===== src/rtl/lcd_spi_pkg.sv =====
// ============================================================================
// lcd_spi_pkg
// ----------------------------------------------------------------------------
// Purpose:
//   Shared definitions for the ILI9341 SPI display-side responder: command
//   codes that steer the decoder, the decoder state type and the panel
//   geometry that seeds the address window out of reset.
//
// Contents:
//   CMD_CASET / CMD_PASET / CMD_RAMWR   command byte values
//   decState_e                          decoder state enum
//   PANEL_WIDTH / PANEL_HEIGHT          default panel size (240 x 320)
// ============================================================================
package lcd_spi_pkg;

    localparam logic [7:0] CMD_CASET = 8'h2A;
    localparam logic [7:0] CMD_PASET = 8'h2B;
    localparam logic [7:0] CMD_RAMWR = 8'h2C;

    localparam int PANEL_WIDTH  = 240;
    localparam int PANEL_HEIGHT = 320;

    typedef enum logic [2:0] {
        IDLE,
        CASET,
        PASET,
        RAMWR,
        OTHER
    } decState_e;

endpackage


===== src/rtl/lcd_spi_rx_byte.sv =====
// ============================================================================
// lcd_spi_rx_byte
// ----------------------------------------------------------------------------
// Purpose:
//   Oversamples the asynchronous 4-wire SPI link in the clk domain and turns
//   it into whole bytes. Every link wire passes through its own synchronizer
//   chain of equal depth, so SCK, MOSI, CS and DC stay aligned relative to
//   each other after synchronization. MOSI is shifted in on each synced SCK
//   rising edge while CS is low; DC is taken on the eighth edge.
//
// Parameters:
//   SYNC_STAGES   flops per input synchronizer (>= 2)
//
// Ports:
//   clk            in   system clock (>= 4x SCK)
//   rst            in   asynchronous, active-high reset
//   spi_sck        in   SPI clock, mode 0
//   spi_mosi       in   serial data, MSB first
//   spi_cs         in   chip select, active low
//   lcd_data_cmd   in   0 = command byte, 1 = data byte
//   byte_valid     out  1-cycle strobe on the eighth SCK rising edge
//   byte_data      out  assembled byte, valid with byte_valid
//   byte_is_data   out  DC level for the byte, valid with byte_valid
// ============================================================================
module lcd_spi_rx_byte
    import lcd_spi_pkg::*;
#(
    parameter int SYNC_STAGES = 2
) (
    input  logic       clk,
    input  logic       rst,
    input  logic       spi_sck,
    input  logic       spi_mosi,
    input  logic       spi_cs,
    input  logic       lcd_data_cmd,
    output logic       byte_valid,
    output logic [7:0] byte_data,
    output logic       byte_is_data
);

    logic [SYNC_STAGES-1:0] r_sckSync;
    logic [SYNC_STAGES-1:0] r_mosiSync;
    logic [SYNC_STAGES-1:0] r_csSync;
    logic [SYNC_STAGES-1:0] r_dcSync;

    logic       r_sckPrev;
    logic [2:0] r_bitCnt;
    logic [6:0] r_shift;

    logic w_sck;
    logic w_mosi;
    logic w_cs;
    logic w_dc;
    logic w_sckRise;

    assign w_sck  = r_sckSync[SYNC_STAGES-1];
    assign w_mosi = r_mosiSync[SYNC_STAGES-1];
    assign w_cs   = r_csSync[SYNC_STAGES-1];
    assign w_dc   = r_dcSync[SYNC_STAGES-1];

    // A rising SCK only counts while the panel is selected; a deselected
    // link may toggle SCK for another device without disturbing us.
    assign w_sckRise = w_sck & ~r_sckPrev & ~w_cs;

    // Synchronizer chains for the four link wires. CS comes out of reset
    // deasserted so the shifter stays idle until the link really selects us.
    always_ff @(posedge clk or posedge rst) begin
        if (rst) begin
            r_sckSync  <= '0;
            r_mosiSync <= '0;
            r_csSync   <= '1;
            r_dcSync   <= '0;
            r_sckPrev  <= 1'b0;
        end else begin
            r_sckSync  <= {r_sckSync[SYNC_STAGES-2:0], spi_sck};
            r_mosiSync <= {r_mosiSync[SYNC_STAGES-2:0], spi_mosi};
            r_csSync   <= {r_csSync[SYNC_STAGES-2:0], spi_cs};
            r_dcSync   <= {r_dcSync[SYNC_STAGES-2:0], lcd_data_cmd};
            r_sckPrev  <= w_sck;
        end
    end

    // Bit counter and shifter. Deselecting the panel throws away any
    // partial byte by restarting the bit count; the stale shifter contents
    // are harmless because eight fresh bits always overwrite them.
    always_ff @(posedge clk or posedge rst) begin
        if (rst) begin
            r_bitCnt <= 3'd0;
            r_shift  <= 7'd0;
        end else if (w_cs) begin
            r_bitCnt <= 3'd0;
        end else if (w_sckRise) begin
            r_shift  <= {r_shift[5:0], w_mosi};
            r_bitCnt <= r_bitCnt + 3'd1;
        end
    end

    // The byte is presented combinationally on the eighth edge so the
    // decoder can register its pulse on the very next clock.
    assign byte_valid   = w_sckRise && (r_bitCnt == 3'd7);
    assign byte_data    = {r_shift, w_mosi};
    assign byte_is_data = w_dc;

endmodule


===== src/rtl/lcd_spi_rx.sv =====
// ============================================================================
// lcd_spi_rx
// ----------------------------------------------------------------------------
// Purpose:
//   Display-side responder for the 4-wire ILI9341 SPI link. Deserializes
//   bytes, decodes commands and parameters, tracks the CASET/PASET address
//   window and turns RAMWR data into addressed RGB565 pixel writes. Used as
//   a framebuffer-capture display emulator and loopback checker.
//
// Parameters:
//   SYNC_STAGES   flops per input synchronizer (>= 2)
//   COORD_W       width of column/page coordinates
//
// Configuration macro:
//   LCD_SPI_RX_PXCNT_EN   when defined, px_count counts pixels since reset
//                         (wrapping at 2^32); otherwise px_count is tied 0.
//
// Ports:
//   clk, rst                      system clock, async active-high reset
//   spi_sck, spi_mosi, spi_cs     SPI link (mode 0, CS active low)
//   lcd_data_cmd                  0 = command byte, 1 = data byte
//   cmd_valid / cmd_code          command strobe / last command byte
//   param_valid / param_byte      parameter strobe / last parameter byte
//   px_valid / px_data            pixel strobe / {first byte, second byte}
//   px_x, px_y                    address of the pixel being written
//   win_xs, win_xe, win_ys, win_ye  current address window
//   px_count                      pixels written since reset
// ============================================================================
module lcd_spi_rx
    import lcd_spi_pkg::*;
#(
    parameter int SYNC_STAGES = 2,
    parameter int COORD_W     = 16
) (
    input  logic               clk,
    input  logic               rst,
    input  logic               spi_sck,
    input  logic               spi_mosi,
    input  logic               spi_cs,
    input  logic               lcd_data_cmd,
    output logic               cmd_valid,
    output logic [7:0]         cmd_code,
    output logic               param_valid,
    output logic [7:0]         param_byte,
    output logic               px_valid,
    output logic [15:0]        px_data,
    output logic [COORD_W-1:0] px_x,
    output logic [COORD_W-1:0] px_y,
    output logic [COORD_W-1:0] win_xs,
    output logic [COORD_W-1:0] win_xe,
    output logic [COORD_W-1:0] win_ys,
    output logic [COORD_W-1:0] win_ye,
    output logic [31:0]        px_count
);

    localparam logic [COORD_W-1:0] DEF_XE = COORD_W'(PANEL_WIDTH - 1);
    localparam logic [COORD_W-1:0] DEF_YE = COORD_W'(PANEL_HEIGHT - 1);

    logic       w_byteValid;
    logic [7:0] w_byteData;
    logic       w_byteIsData;

    decState_e          r_state;
    logic [1:0]         r_paramIdx;
    logic [23:0]        r_paramBuf;
    logic               r_pixPhase;
    logic [7:0]         r_hiByte;
    logic [COORD_W-1:0] r_curX;
    logic [COORD_W-1:0] r_curY;

    logic               r_cmdValid;
    logic [7:0]         r_cmdCode;
    logic               r_paramValid;
    logic [7:0]         r_paramByte;
    logic               r_pxValid;
    logic [15:0]        r_pxData;
    logic [COORD_W-1:0] r_pxX;
    logic [COORD_W-1:0] r_pxY;
    logic [COORD_W-1:0] r_winXs;
    logic [COORD_W-1:0] r_winXe;
    logic [COORD_W-1:0] r_winYs;
    logic [COORD_W-1:0] r_winYe;

    lcd_spi_rx_byte #(
        .SYNC_STAGES (SYNC_STAGES)
    ) u_byte (
        .clk          (clk),
        .rst          (rst),
        .spi_sck      (spi_sck),
        .spi_mosi     (spi_mosi),
        .spi_cs       (spi_cs),
        .lcd_data_cmd (lcd_data_cmd),
        .byte_valid   (w_byteValid),
        .byte_data    (w_byteData),
        .byte_is_data (w_byteIsData)
    );

    // Decoder FSM. Each received byte produces at most one strobe:
    // commands pick the next state, window parameters are collected until
    // all four bytes are in and then committed together, and RAMWR data is
    // paired into RGB565 pixels written at the cursor. Any command clears
    // the pixel phase, so a dangling high byte from an interrupted pixel is
    // dropped. Deselecting CS does not touch this state: only a new command
    // ends a memory write.
    always_ff @(posedge clk or posedge rst) begin
        if (rst) begin
            r_state      <= IDLE;
            r_paramIdx   <= 2'd0;
            r_paramBuf   <= 24'd0;
            r_pixPhase   <= 1'b0;
            r_hiByte     <= 8'd0;
            r_curX       <= '0;
            r_curY       <= '0;
            r_cmdValid   <= 1'b0;
            r_cmdCode    <= 8'd0;
            r_paramValid <= 1'b0;
            r_paramByte  <= 8'd0;
            r_pxValid    <= 1'b0;
            r_pxData     <= 16'd0;
            r_pxX        <= '0;
            r_pxY        <= '0;
            r_winXs      <= '0;
            r_winXe      <= DEF_XE;
            r_winYs      <= '0;
            r_winYe      <= DEF_YE;
        end else begin
            r_cmdValid   <= 1'b0;
            r_paramValid <= 1'b0;
            r_pxValid    <= 1'b0;

            if (w_byteValid) begin
                if (!w_byteIsData) begin
                    r_cmdValid <= 1'b1;
                    r_cmdCode  <= w_byteData;
                    r_pixPhase <= 1'b0;
                    r_paramIdx <= 2'd0;
                    case (w_byteData)
                        CMD_CASET: r_state <= CASET;
                        CMD_PASET: r_state <= PASET;
                        CMD_RAMWR: begin
                            r_state <= RAMWR;
                            r_curX  <= r_winXs;
                            r_curY  <= r_winYs;
                        end
                        default:   r_state <= OTHER;
                    endcase
                end else begin
                    case (r_state)
                        CASET, PASET: begin
                            r_paramValid <= 1'b1;
                            r_paramByte  <= w_byteData;
                            if (r_paramIdx == 2'd3) begin
                                if (r_state == CASET) begin
                                    r_winXs <= COORD_W'(r_paramBuf[23:8]);
                                    r_winXe <= COORD_W'({r_paramBuf[7:0], w_byteData});
                                end else begin
                                    r_winYs <= COORD_W'(r_paramBuf[23:8]);
                                    r_winYe <= COORD_W'({r_paramBuf[7:0], w_byteData});
                                end
                                r_state <= OTHER;
                            end else begin
                                r_paramBuf <= {r_paramBuf[15:0], w_byteData};
                                r_paramIdx <= r_paramIdx + 2'd1;
                            end
                        end
                        RAMWR: begin
                            if (!r_pixPhase) begin
                                r_hiByte   <= w_byteData;
                                r_pixPhase <= 1'b1;
                            end else begin
                                r_pixPhase <= 1'b0;
                                r_pxValid  <= 1'b1;
                                r_pxData   <= {r_hiByte, w_byteData};
                                r_pxX      <= r_curX;
                                r_pxY      <= r_curY;
                                if (r_curX >= r_winXe) begin
                                    r_curX <= r_winXs;
                                    if (r_curY >= r_winYe) begin
                                        r_curY <= r_winYs;
                                    end else begin
                                        r_curY <= r_curY + 1'b1;
                                    end
                                end else begin
                                    r_curX <= r_curX + 1'b1;
                                end
                            end
                        end
                        default: begin
                            r_paramValid <= 1'b1;
                            r_paramByte  <= w_byteData;
                        end
                    endcase
                end
            end
        end
    end

`ifdef LCD_SPI_RX_PXCNT_EN
    logic [31:0] r_pxCount;

    // Running pixel total; it follows the registered pixel strobe and is
    // only ever cleared by reset, wrapping naturally at 2^32.
    always_ff @(posedge clk or posedge rst) begin
        if (rst) begin
            r_pxCount <= 32'd0;
        end else if (r_pxValid) begin
            r_pxCount <= r_pxCount + 32'd1;
        end
    end

    assign px_count = r_pxCount;
`else
    assign px_count = 32'd0;
`endif

    assign cmd_valid   = r_cmdValid;
    assign cmd_code    = r_cmdCode;
    assign param_valid = r_paramValid;
    assign param_byte  = r_paramByte;
    assign px_valid    = r_pxValid;
    assign px_data     = r_pxData;
    assign px_x        = r_pxX;
    assign px_y        = r_pxY;
    assign win_xs      = r_winXs;
    assign win_xe      = r_winXe;
    assign win_ys      = r_winYs;
    assign win_ye      = r_winYe;

endmodule


===== config.mk =====
export PLATFORM = asap7
export DESIGN_NAME = lcd_spi_rx
export DESIGN_NICKNAME = d
export VERILOG_FILES = /design/src/rtl/lcd_spi_pkg.sv /design/src/rtl/lcd_spi_rx_byte.sv /design/src/rtl/lcd_spi_rx.sv
export SDC_FILE = /design/constraint.sdc
export NUM_CORES = 1
export LEC_CHECK = 0
export ABC_AREA = 1
export BUFFER_PORTS_ARGS = -buffer_cell BUFx2_ASAP7_75t_R
export CELL_PAD_IN_SITES_DETAIL_PLACEMENT = 2
export CELL_PAD_IN_SITES_GLOBAL_PLACEMENT = 2
export CORE_MARGIN = 0.5
export CORE_UTILIZATION = 39
export CORNER = BC
export DETAILED_ROUTE_END_ITERATION = 10
export PLACE_DENSITY_LB_ADDON = 0.1
export SKIP_CTS_REPAIR_TIMING = 1
export SKIP_LAST_GASP = 1
export SLEW_MARGIN = 5
export SYNTH_ARGS = -nofsm -noshare
export SYNTH_HDL_FRONTEND = slang
export SYNTH_SLANG_ARGS = --single-unit

===== constraint.sdc =====
# times in ps, capacitances in fF
create_clock -name clk -period 700 [get_ports clk]
set_input_delay 70 -clock clk [delete_from_list [all_inputs] [get_ports clk]]
set_output_delay 70 -clock clk [all_outputs]
set_load 2 [all_outputs]

### Yosys cells after proc, flatten, opt, wreduce, memory -nomap -nowiden

Cells that the tools add are included.

* flip-flop bits (word level): 220
* bits in latches: 0
* RAM bits: 0
* memory bits (read-only): 0
* bits of input ports: 6
* output and inout bits: 163
* memories: 0

* add/subtract/negate cells: 4
* $mul: 0
* divide/modulo/power cells: 0
* magnitude comparators: 2
* equality and inequality tests: 14
* shift operators: 0
* mux-type cells: 32
* bitwise operators: 9
* reductions and logical operators: 17

Operators by type and width (number)
* 16-bit 2-to-1 mux: 11
* 16-bit by 1-bit adder with 16-bit output, second input constant: 2
* 16-bit >= comparator: 2
* 8-bit by 6-bit equality test with 1-bit output, second input constant: 3
* 4-bit AND reduction: 4
* 3-bit 2-to-1 mux: 5
* 5-bit AND reduction: 3
* 1-bit 2-to-1 mux: 12
* 2-bit != test, second input constant: 6
* 3-bit case mux with 3 select lines: 1
* 3-bit AND reduction: 3
* 1-bit NOT: 7
* 3-bit by 2-bit equality test with 1-bit output, second input constant: 2
* 2-bit 2-to-1 mux: 3
* 2-bit AND reduction: 3
* 2-bit nonzero test: 2
* 3-bit by 1-bit adder with 3-bit output, second input constant: 1
* 3-bit by 1-bit equality test with 1-bit output, second input constant: 1
* 3-bit equality test, second input constant: 1
* 2-bit by 1-bit adder with 2-bit output, second input constant: 1
* 1-bit bitwise AND: 2
* 2-bit equality test, second input constant: 1
* 2-bit OR reduction: 1
* 1-bit logical AND: 1

### Depth between registers and ports, before layout

* depth after elaboration: 6
* depth in mapped cells: 13

### By module

A second synthesis with hierarchy kept.

* cells, all modules: 1298
* area total of the unflattened synthesis: 175.412 sq um

By module, submodules not included
* lcd_spi_rx: instances 1, cells an instance 1227, area each 163.806 sq um, seq. area each 76.195 sq um
* lcd_spi_rx_byte: instances 1, cells an instance 71, area each 11.606 sq um, seq. area each 7.203 sq um

### Least setup slack after synthesis

OpenSTA, ideal clock, no wires.

* kind: reg2reg
* start: reg r_curX[13]
* end: reg r_curY[9]
* library setup time: 15.0 ps
* arrival time: 237.0 ps
* required time: 685.0 ps
* setup slack: 448.0 ps
* cell stages (with the launch flop): 13
* path buffers: 1
* period minus slack after synthesis: 252.0 ps
* path through: DFFASRHQNx1 INVx2 NAND2x1 AND2x2 AO21x1 OAI21x1 INVx1 NAND2x1 INVx1 AOI21x1 BUFx6f OAI21x1 NAND2x1

* word-level cells in the longest chain between the ends: 3

Ends and longest elaborated chain
* from (decl): RTL line lcd_spi_rx.sv:68 `logic [COORD_W-1:0] r_curX;`
* from (signal assigned): RTL line lcd_spi_rx.sv:142 `r_curX <= r_winXs;`
* from (signal assigned): RTL line lcd_spi_rx.sv:177 `r_curX <= r_winXs;`
* from (signal assigned): RTL line lcd_spi_rx.sv:184 `r_curX <= r_curX + 1'b1;`
* 16-bit >= comparator: RTL line lcd_spi_rx.sv:176 `if (r_curX >= r_winXe) begin`
* 2-bit != test (no source line)
* 5-bit AND reduction (no source line)
* to (signal assigned): RTL line lcd_spi_rx.sv:143 `r_curY <= r_winYs;`
* to (signal assigned): RTL line lcd_spi_rx.sv:179 `r_curY <= r_winYs;`
* to (signal assigned): RTL line lcd_spi_rx.sv:181 `r_curY <= r_curY + 1'b1;`
* to (decl): RTL line lcd_spi_rx.sv:69 `logic [COORD_W-1:0] r_curY;`

Every way passes these cells.
A chain may end at the register's enable or synchronous reset.

### Worst setup path in the final report

* start: reg u_byte.r_sckSync[1]
* end: reg r_curY[0]

* word-level cells in the longest chain between the ends: 4

Ends and longest elaborated chain
* from (decl): RTL line lcd_spi_rx_byte.sv:41 `logic [SYNC_STAGES-1:0] r_sckSync;`
* from (signal assigned): RTL line lcd_spi_rx_byte.sv:75 `r_sckSync <= {r_sckSync[SYNC_STAGES-2:0], spi_sck};`
* 1-bit bitwise AND (2 in a row): RTL line lcd_spi_rx_byte.sv:63 `assign w_sckRise = w_sck & ~r_sckPrev & ~w_cs;`
* 1-bit logical AND: RTL line lcd_spi_rx_byte.sv:100 `assign byte_valid = w_sckRise && (r_bitCnt == 3'd7);`
* 5-bit AND reduction (no source line)

Every way passes these cells.

==> reports/qor.log <==
INFO  run            max_cap_viol_count=0
INFO  die            die_width=21.9um
INFO  timing         max-slew-margin-rel=7.86%
INFO  cts            cts_buffer_depth=3
INFO  global_route   grt.total_usage=10.0%
INFO  timing         tightestPinTransition=295ps
INFO  timing         setup_repair_after_global_routing_missed_its_margin=no
INFO  cts            cts_made_buffers=27
INFO  cells_and_area layout-drive-gt1-share=20.3%
INFO  worst_setup_path critPathKind=reg -> reg
INFO  global_route   grt_pass1_wl=6110um
INFO  drt            first_iter_violations=278
INFO  drt            detailroute.via_count=11,400
INFO  yosys          syn_area=171squm
INFO  yosys          post_synth_main_area_contributors=DFFASRHQNx1 (49%), NOR2x1 (8.7%), NAND2x1 (8.5%)
INFO  drt            drt-vias-per-instance=6.43
INFO  timing         final_critical_path_setup_slack=257ps
INFO  timing         finalSetupTns=0ps
INFO  worst_setup_path startpoint_type=flip-flop
INFO  worst_setup_path regToRegSetupSlack=257ps
INFO  yosys          syn_avg_cell_area=0.137squm
INFO  power_and_ir_drop vdd.ir_drop.worst=1.84mV
INFO  timing         clock-skew-final=7.16ps
INFO  yosys          dominant_combinational_cell_family_by_area_after_synthesis=simple AND/OR/NAND/NOR gates
INFO  placement      port_buffers=136
INFO  drt            wl=3980um
INFO  die            fp.dieArea=480squm
INFO  drt            drt-pass1-iter-count=4
INFO  yosys          xor_xnor_share_of_the_synthesized_area=2.63%
INFO  outcome        outcome=finished clean
INFO  worst_setup_path arrival_time_at_the_worst_endpoint=507ps
INFO  die            die_height=21.9um
INFO  placement      detailedPlacementHpwl=2920um
INFO  cts            clockRootBuffer=BUFx4
INFO  die            ios=169
INFO  cells_and_area nFillCells=2,854
INFO  die            design.core.area=433squm
INFO  timing         setup_viol=0
INFO  worst_hold_path hold_path_class=in -> reg
INFO  timing         fmax=2260MHz
INFO  yosys          synth-seq-cells=220
INFO  power_and_ir_drop finalPower=762uW
INFO  yosys          synthesized_instance_count=1,248
INFO  global_route   number_of_global_route_vias_before_repair=10,900
INFO  yosys          post_synth_and_or_nand_nor_area_fraction=21.4%
INFO  drt            post-route-drc-count=0
INFO  placement      post_dp_cell_area=191squm
INFO  worst_setup_path worst_setup_path_end_kind=flip-flop
INFO  cts            clk-insertion-delay-late=77ps
INFO  worst_setup_path worstPathCellList=INVx2, AND3x1, AND2x4, INVx1, NOR2x1, OAI21x1, INVx3, OAI21x1, NAND2x1, OAI21x1
INFO  global_route   grt_start_max_net_pins=65
INFO  worst_setup_path crit_top_cell=OAI21x1
INFO  die            start_util=39.4%
INFO  yosys          synthAdderAreaFrac=0.539%
INFO  global_route   globalRoute.totalOverflow=0
INFO  cts            cts.sinks=220
INFO  die            num_rows=77
INFO  yosys          ys_warn_count=1
INFO  worst_setup_path cp.required=764ps
INFO  placement      pre_cts_ws=264ps
INFO  cells_and_area diodes=0
INFO  yosys          synth.top_cell.area_share=48.9%
INFO  placement      place_congestion=0.560
INFO  yosys          seq_area_frac_synth=48.9%
INFO  cells_and_area area_overhead_of_the_layout_relative_to_synthesis=16.5%
INFO  drt            drt.antenna.violating_nets=0
INFO  yosys          yosysUniqueCellTypes=34
INFO  worst_setup_path worst_path_largest_cell_delay=79ps
INFO  timing         layout_worst_path_cycle_share=63.3%
INFO  yosys          synth-compound-area-share=16.7%
INFO  cells_and_area postLayoutCellArea=199squm
INFO  power_and_ir_drop total_leakage_power=0.0989uW
INFO  power_and_ir_drop power_per_cell_area=3830nW/um^2
INFO  cts            cts_h_tree_depth=1
INFO  cells_and_area multiInputGateArea=70.6squm
INFO  cts            clk_pin_slew=12ps
INFO  cells_and_area ff_latch_area=83.4squm
INFO  yosys          netlist.top_cell.by_area=DFFASRHQNx1
INFO  timing         finalMaxSlewViolations=0
INFO  timing         final_hold_viol_count=0
INFO  worst_setup_path path_max_fanout=21
INFO  timing         period_minus_slack=443ps
INFO  cells_and_area layout.nets=1,601
INFO  drt            route.detailed.wl_per_inst=2.25um
INFO  worst_setup_path cp_slowest_cell=OAI21x1
INFO  cells_and_area final_core_util=45.9%
INFO  cts            cts_tree=built
[worst max-delay path, delay by kind of cell (launching register included)]
| family | cells | cell delay, ps |
|---|---|---|
| flip-flops | 1 | 46 |
| buffers and inverters | 3 | 74 |
| AND/OR/NAND/NOR | 4 | 141 |
| AO/OA/AOI/OAI | 3 | 143 |
[cell usage in the layout (no fill, tap or decap), types with 21 or more instances in the layout]
master / count
AO21x1: 115
AOI21x1: 21
BUFx2: 151
BUFx8: 33
DFFASRHQNx1: 220
INVx1: 222
NAND2x1: 163
NOR2x1: 170
OA21x2: 68
OAI21x1: 62
TIEHIx1: 220
TIELOx1: 32
XOR2x2: 22
[cells by family after synthesis]
logic type | Yosys count
other cells | 2
simple gates | 397
fa+ha+maj | 7
compound gates | 279
flops | 220
xor+xnor | 28
buf+inv | 315
[routing by layer]
layer	GRT usage, %	up-vias	wire length, um
M1	-	4244	-
M2	24.7	6540	1670
M3	20.4	445	1960
M4	2.15	132	233
M5	1.80	0	110
M6	0	0	0
M7	0	-	0
[final timing paths]
kind / cells after the start / start / endpoint
worst max-delay path: 10 / u_byte.r_sckSync[1]$_DFF_PP0_ / r_curY[0]$_DFFE_PP0P_
worst min-delay path: 3 / spi_cs / u_byte.r_csSync[0]$_DFF_PP1_
worst max register to register: 10 / u_byte.r_sckSync[1]$_DFF_PP0_ / r_curY[0]$_DFFE_PP0P_
worst min register to register: 1 / u_byte.r_sckSync[0]$_DFF_PP0_ / u_byte.r_sckSync[1]$_DFF_PP0_
max in group asynchronous: 3 / rst / win_ye[1]$_DFFE_PP1P_
min in group asynchronous: 2 / rst / win_xs[2]$_DFFE_PP0P_
[power breakdown]
group / internal, uW / switching [uW] / total (uW) / leakage [uW]
registers: 269 / 4.25 / 273 / 0.0221
clock network: 265 / 174 / 439 / 0.00634
logic: 7.92 / 41.4 / 49.4 / 0.0705
[area by class of cell]
| cell class | count | area share (%) |
|---|---|---|
| Sequential cell | 220 | 42.0 |
| Tap cell | 154 | 2.26 |
| Clock inverter | 1 | 0.0587 |
| Inverter | 231 | 5.17 |
| Clock buffer | 46 | 3.67 |
| Multi-Input combinational cell | 711 | 35.5 |
| Tie cell | 252 | 5.55 |
| Timing Repair Buffer | 152 | 5.81 |
[Yosys cell counts]
cell	number
BUFx3	8
AO32x1	1
AND3x1	17
NOR3x1	4
OAI21x1	62
BUFx6f	1
INVx1	223
XOR2x2	22
AND3x2	2
TIEHIx1	1
AND4x1	7
OR2x2	1
BUFx2	74
DFFASRHQNx1	220
XNOR2x2	6
OR3x1	1
NOR2x1	170
AND2x4	1
AOI22x1	8
AND2x2	9
AO21x1	115
MAJx2	7
NAND3x1	17
OAI22x1	3
INVx3	2
OA21x2	68
BUFx4f	1
INVx2	6
AO22x1	1
TIELOx1	1
NOR2x2	1
AOI21x1	21
NAND2x1	165
OR4x1	2
[sequential cells by signal (all words and copies together), names as in the netlist, 2 cells and up]
signal,flops
u_byte.r_shift,7
r_paramIdx,2
cmd_code,8
r_hiByte,8
win_xs,16
px_y,16
r_curX,16
r_state,3
win_xe,16
px_x,16
win_ys,16
u_byte.r_mosiSync,2
param_byte,8
u_byte.r_sckSync,2
u_byte.r_dcSync,2
win_ye,16
r_paramBuf,24
u_byte.r_csSync,2
r_curY,16
px_data,16
u_byte.r_bitCnt,3
[through the flow]
| stage | instances | hold WS [ps] |
|---|---|---|
| floorplan | 1498 | 30.8 |
| global placement | 1710 | 31.4 |
| detailed placement | 1712 | 31.6 |
| CTS | 1759 | -12.0 |
| global route | 1767 | 9.31 |
| finish | 1767 | 15.0 |
Power figures use the tool's default switching activity.
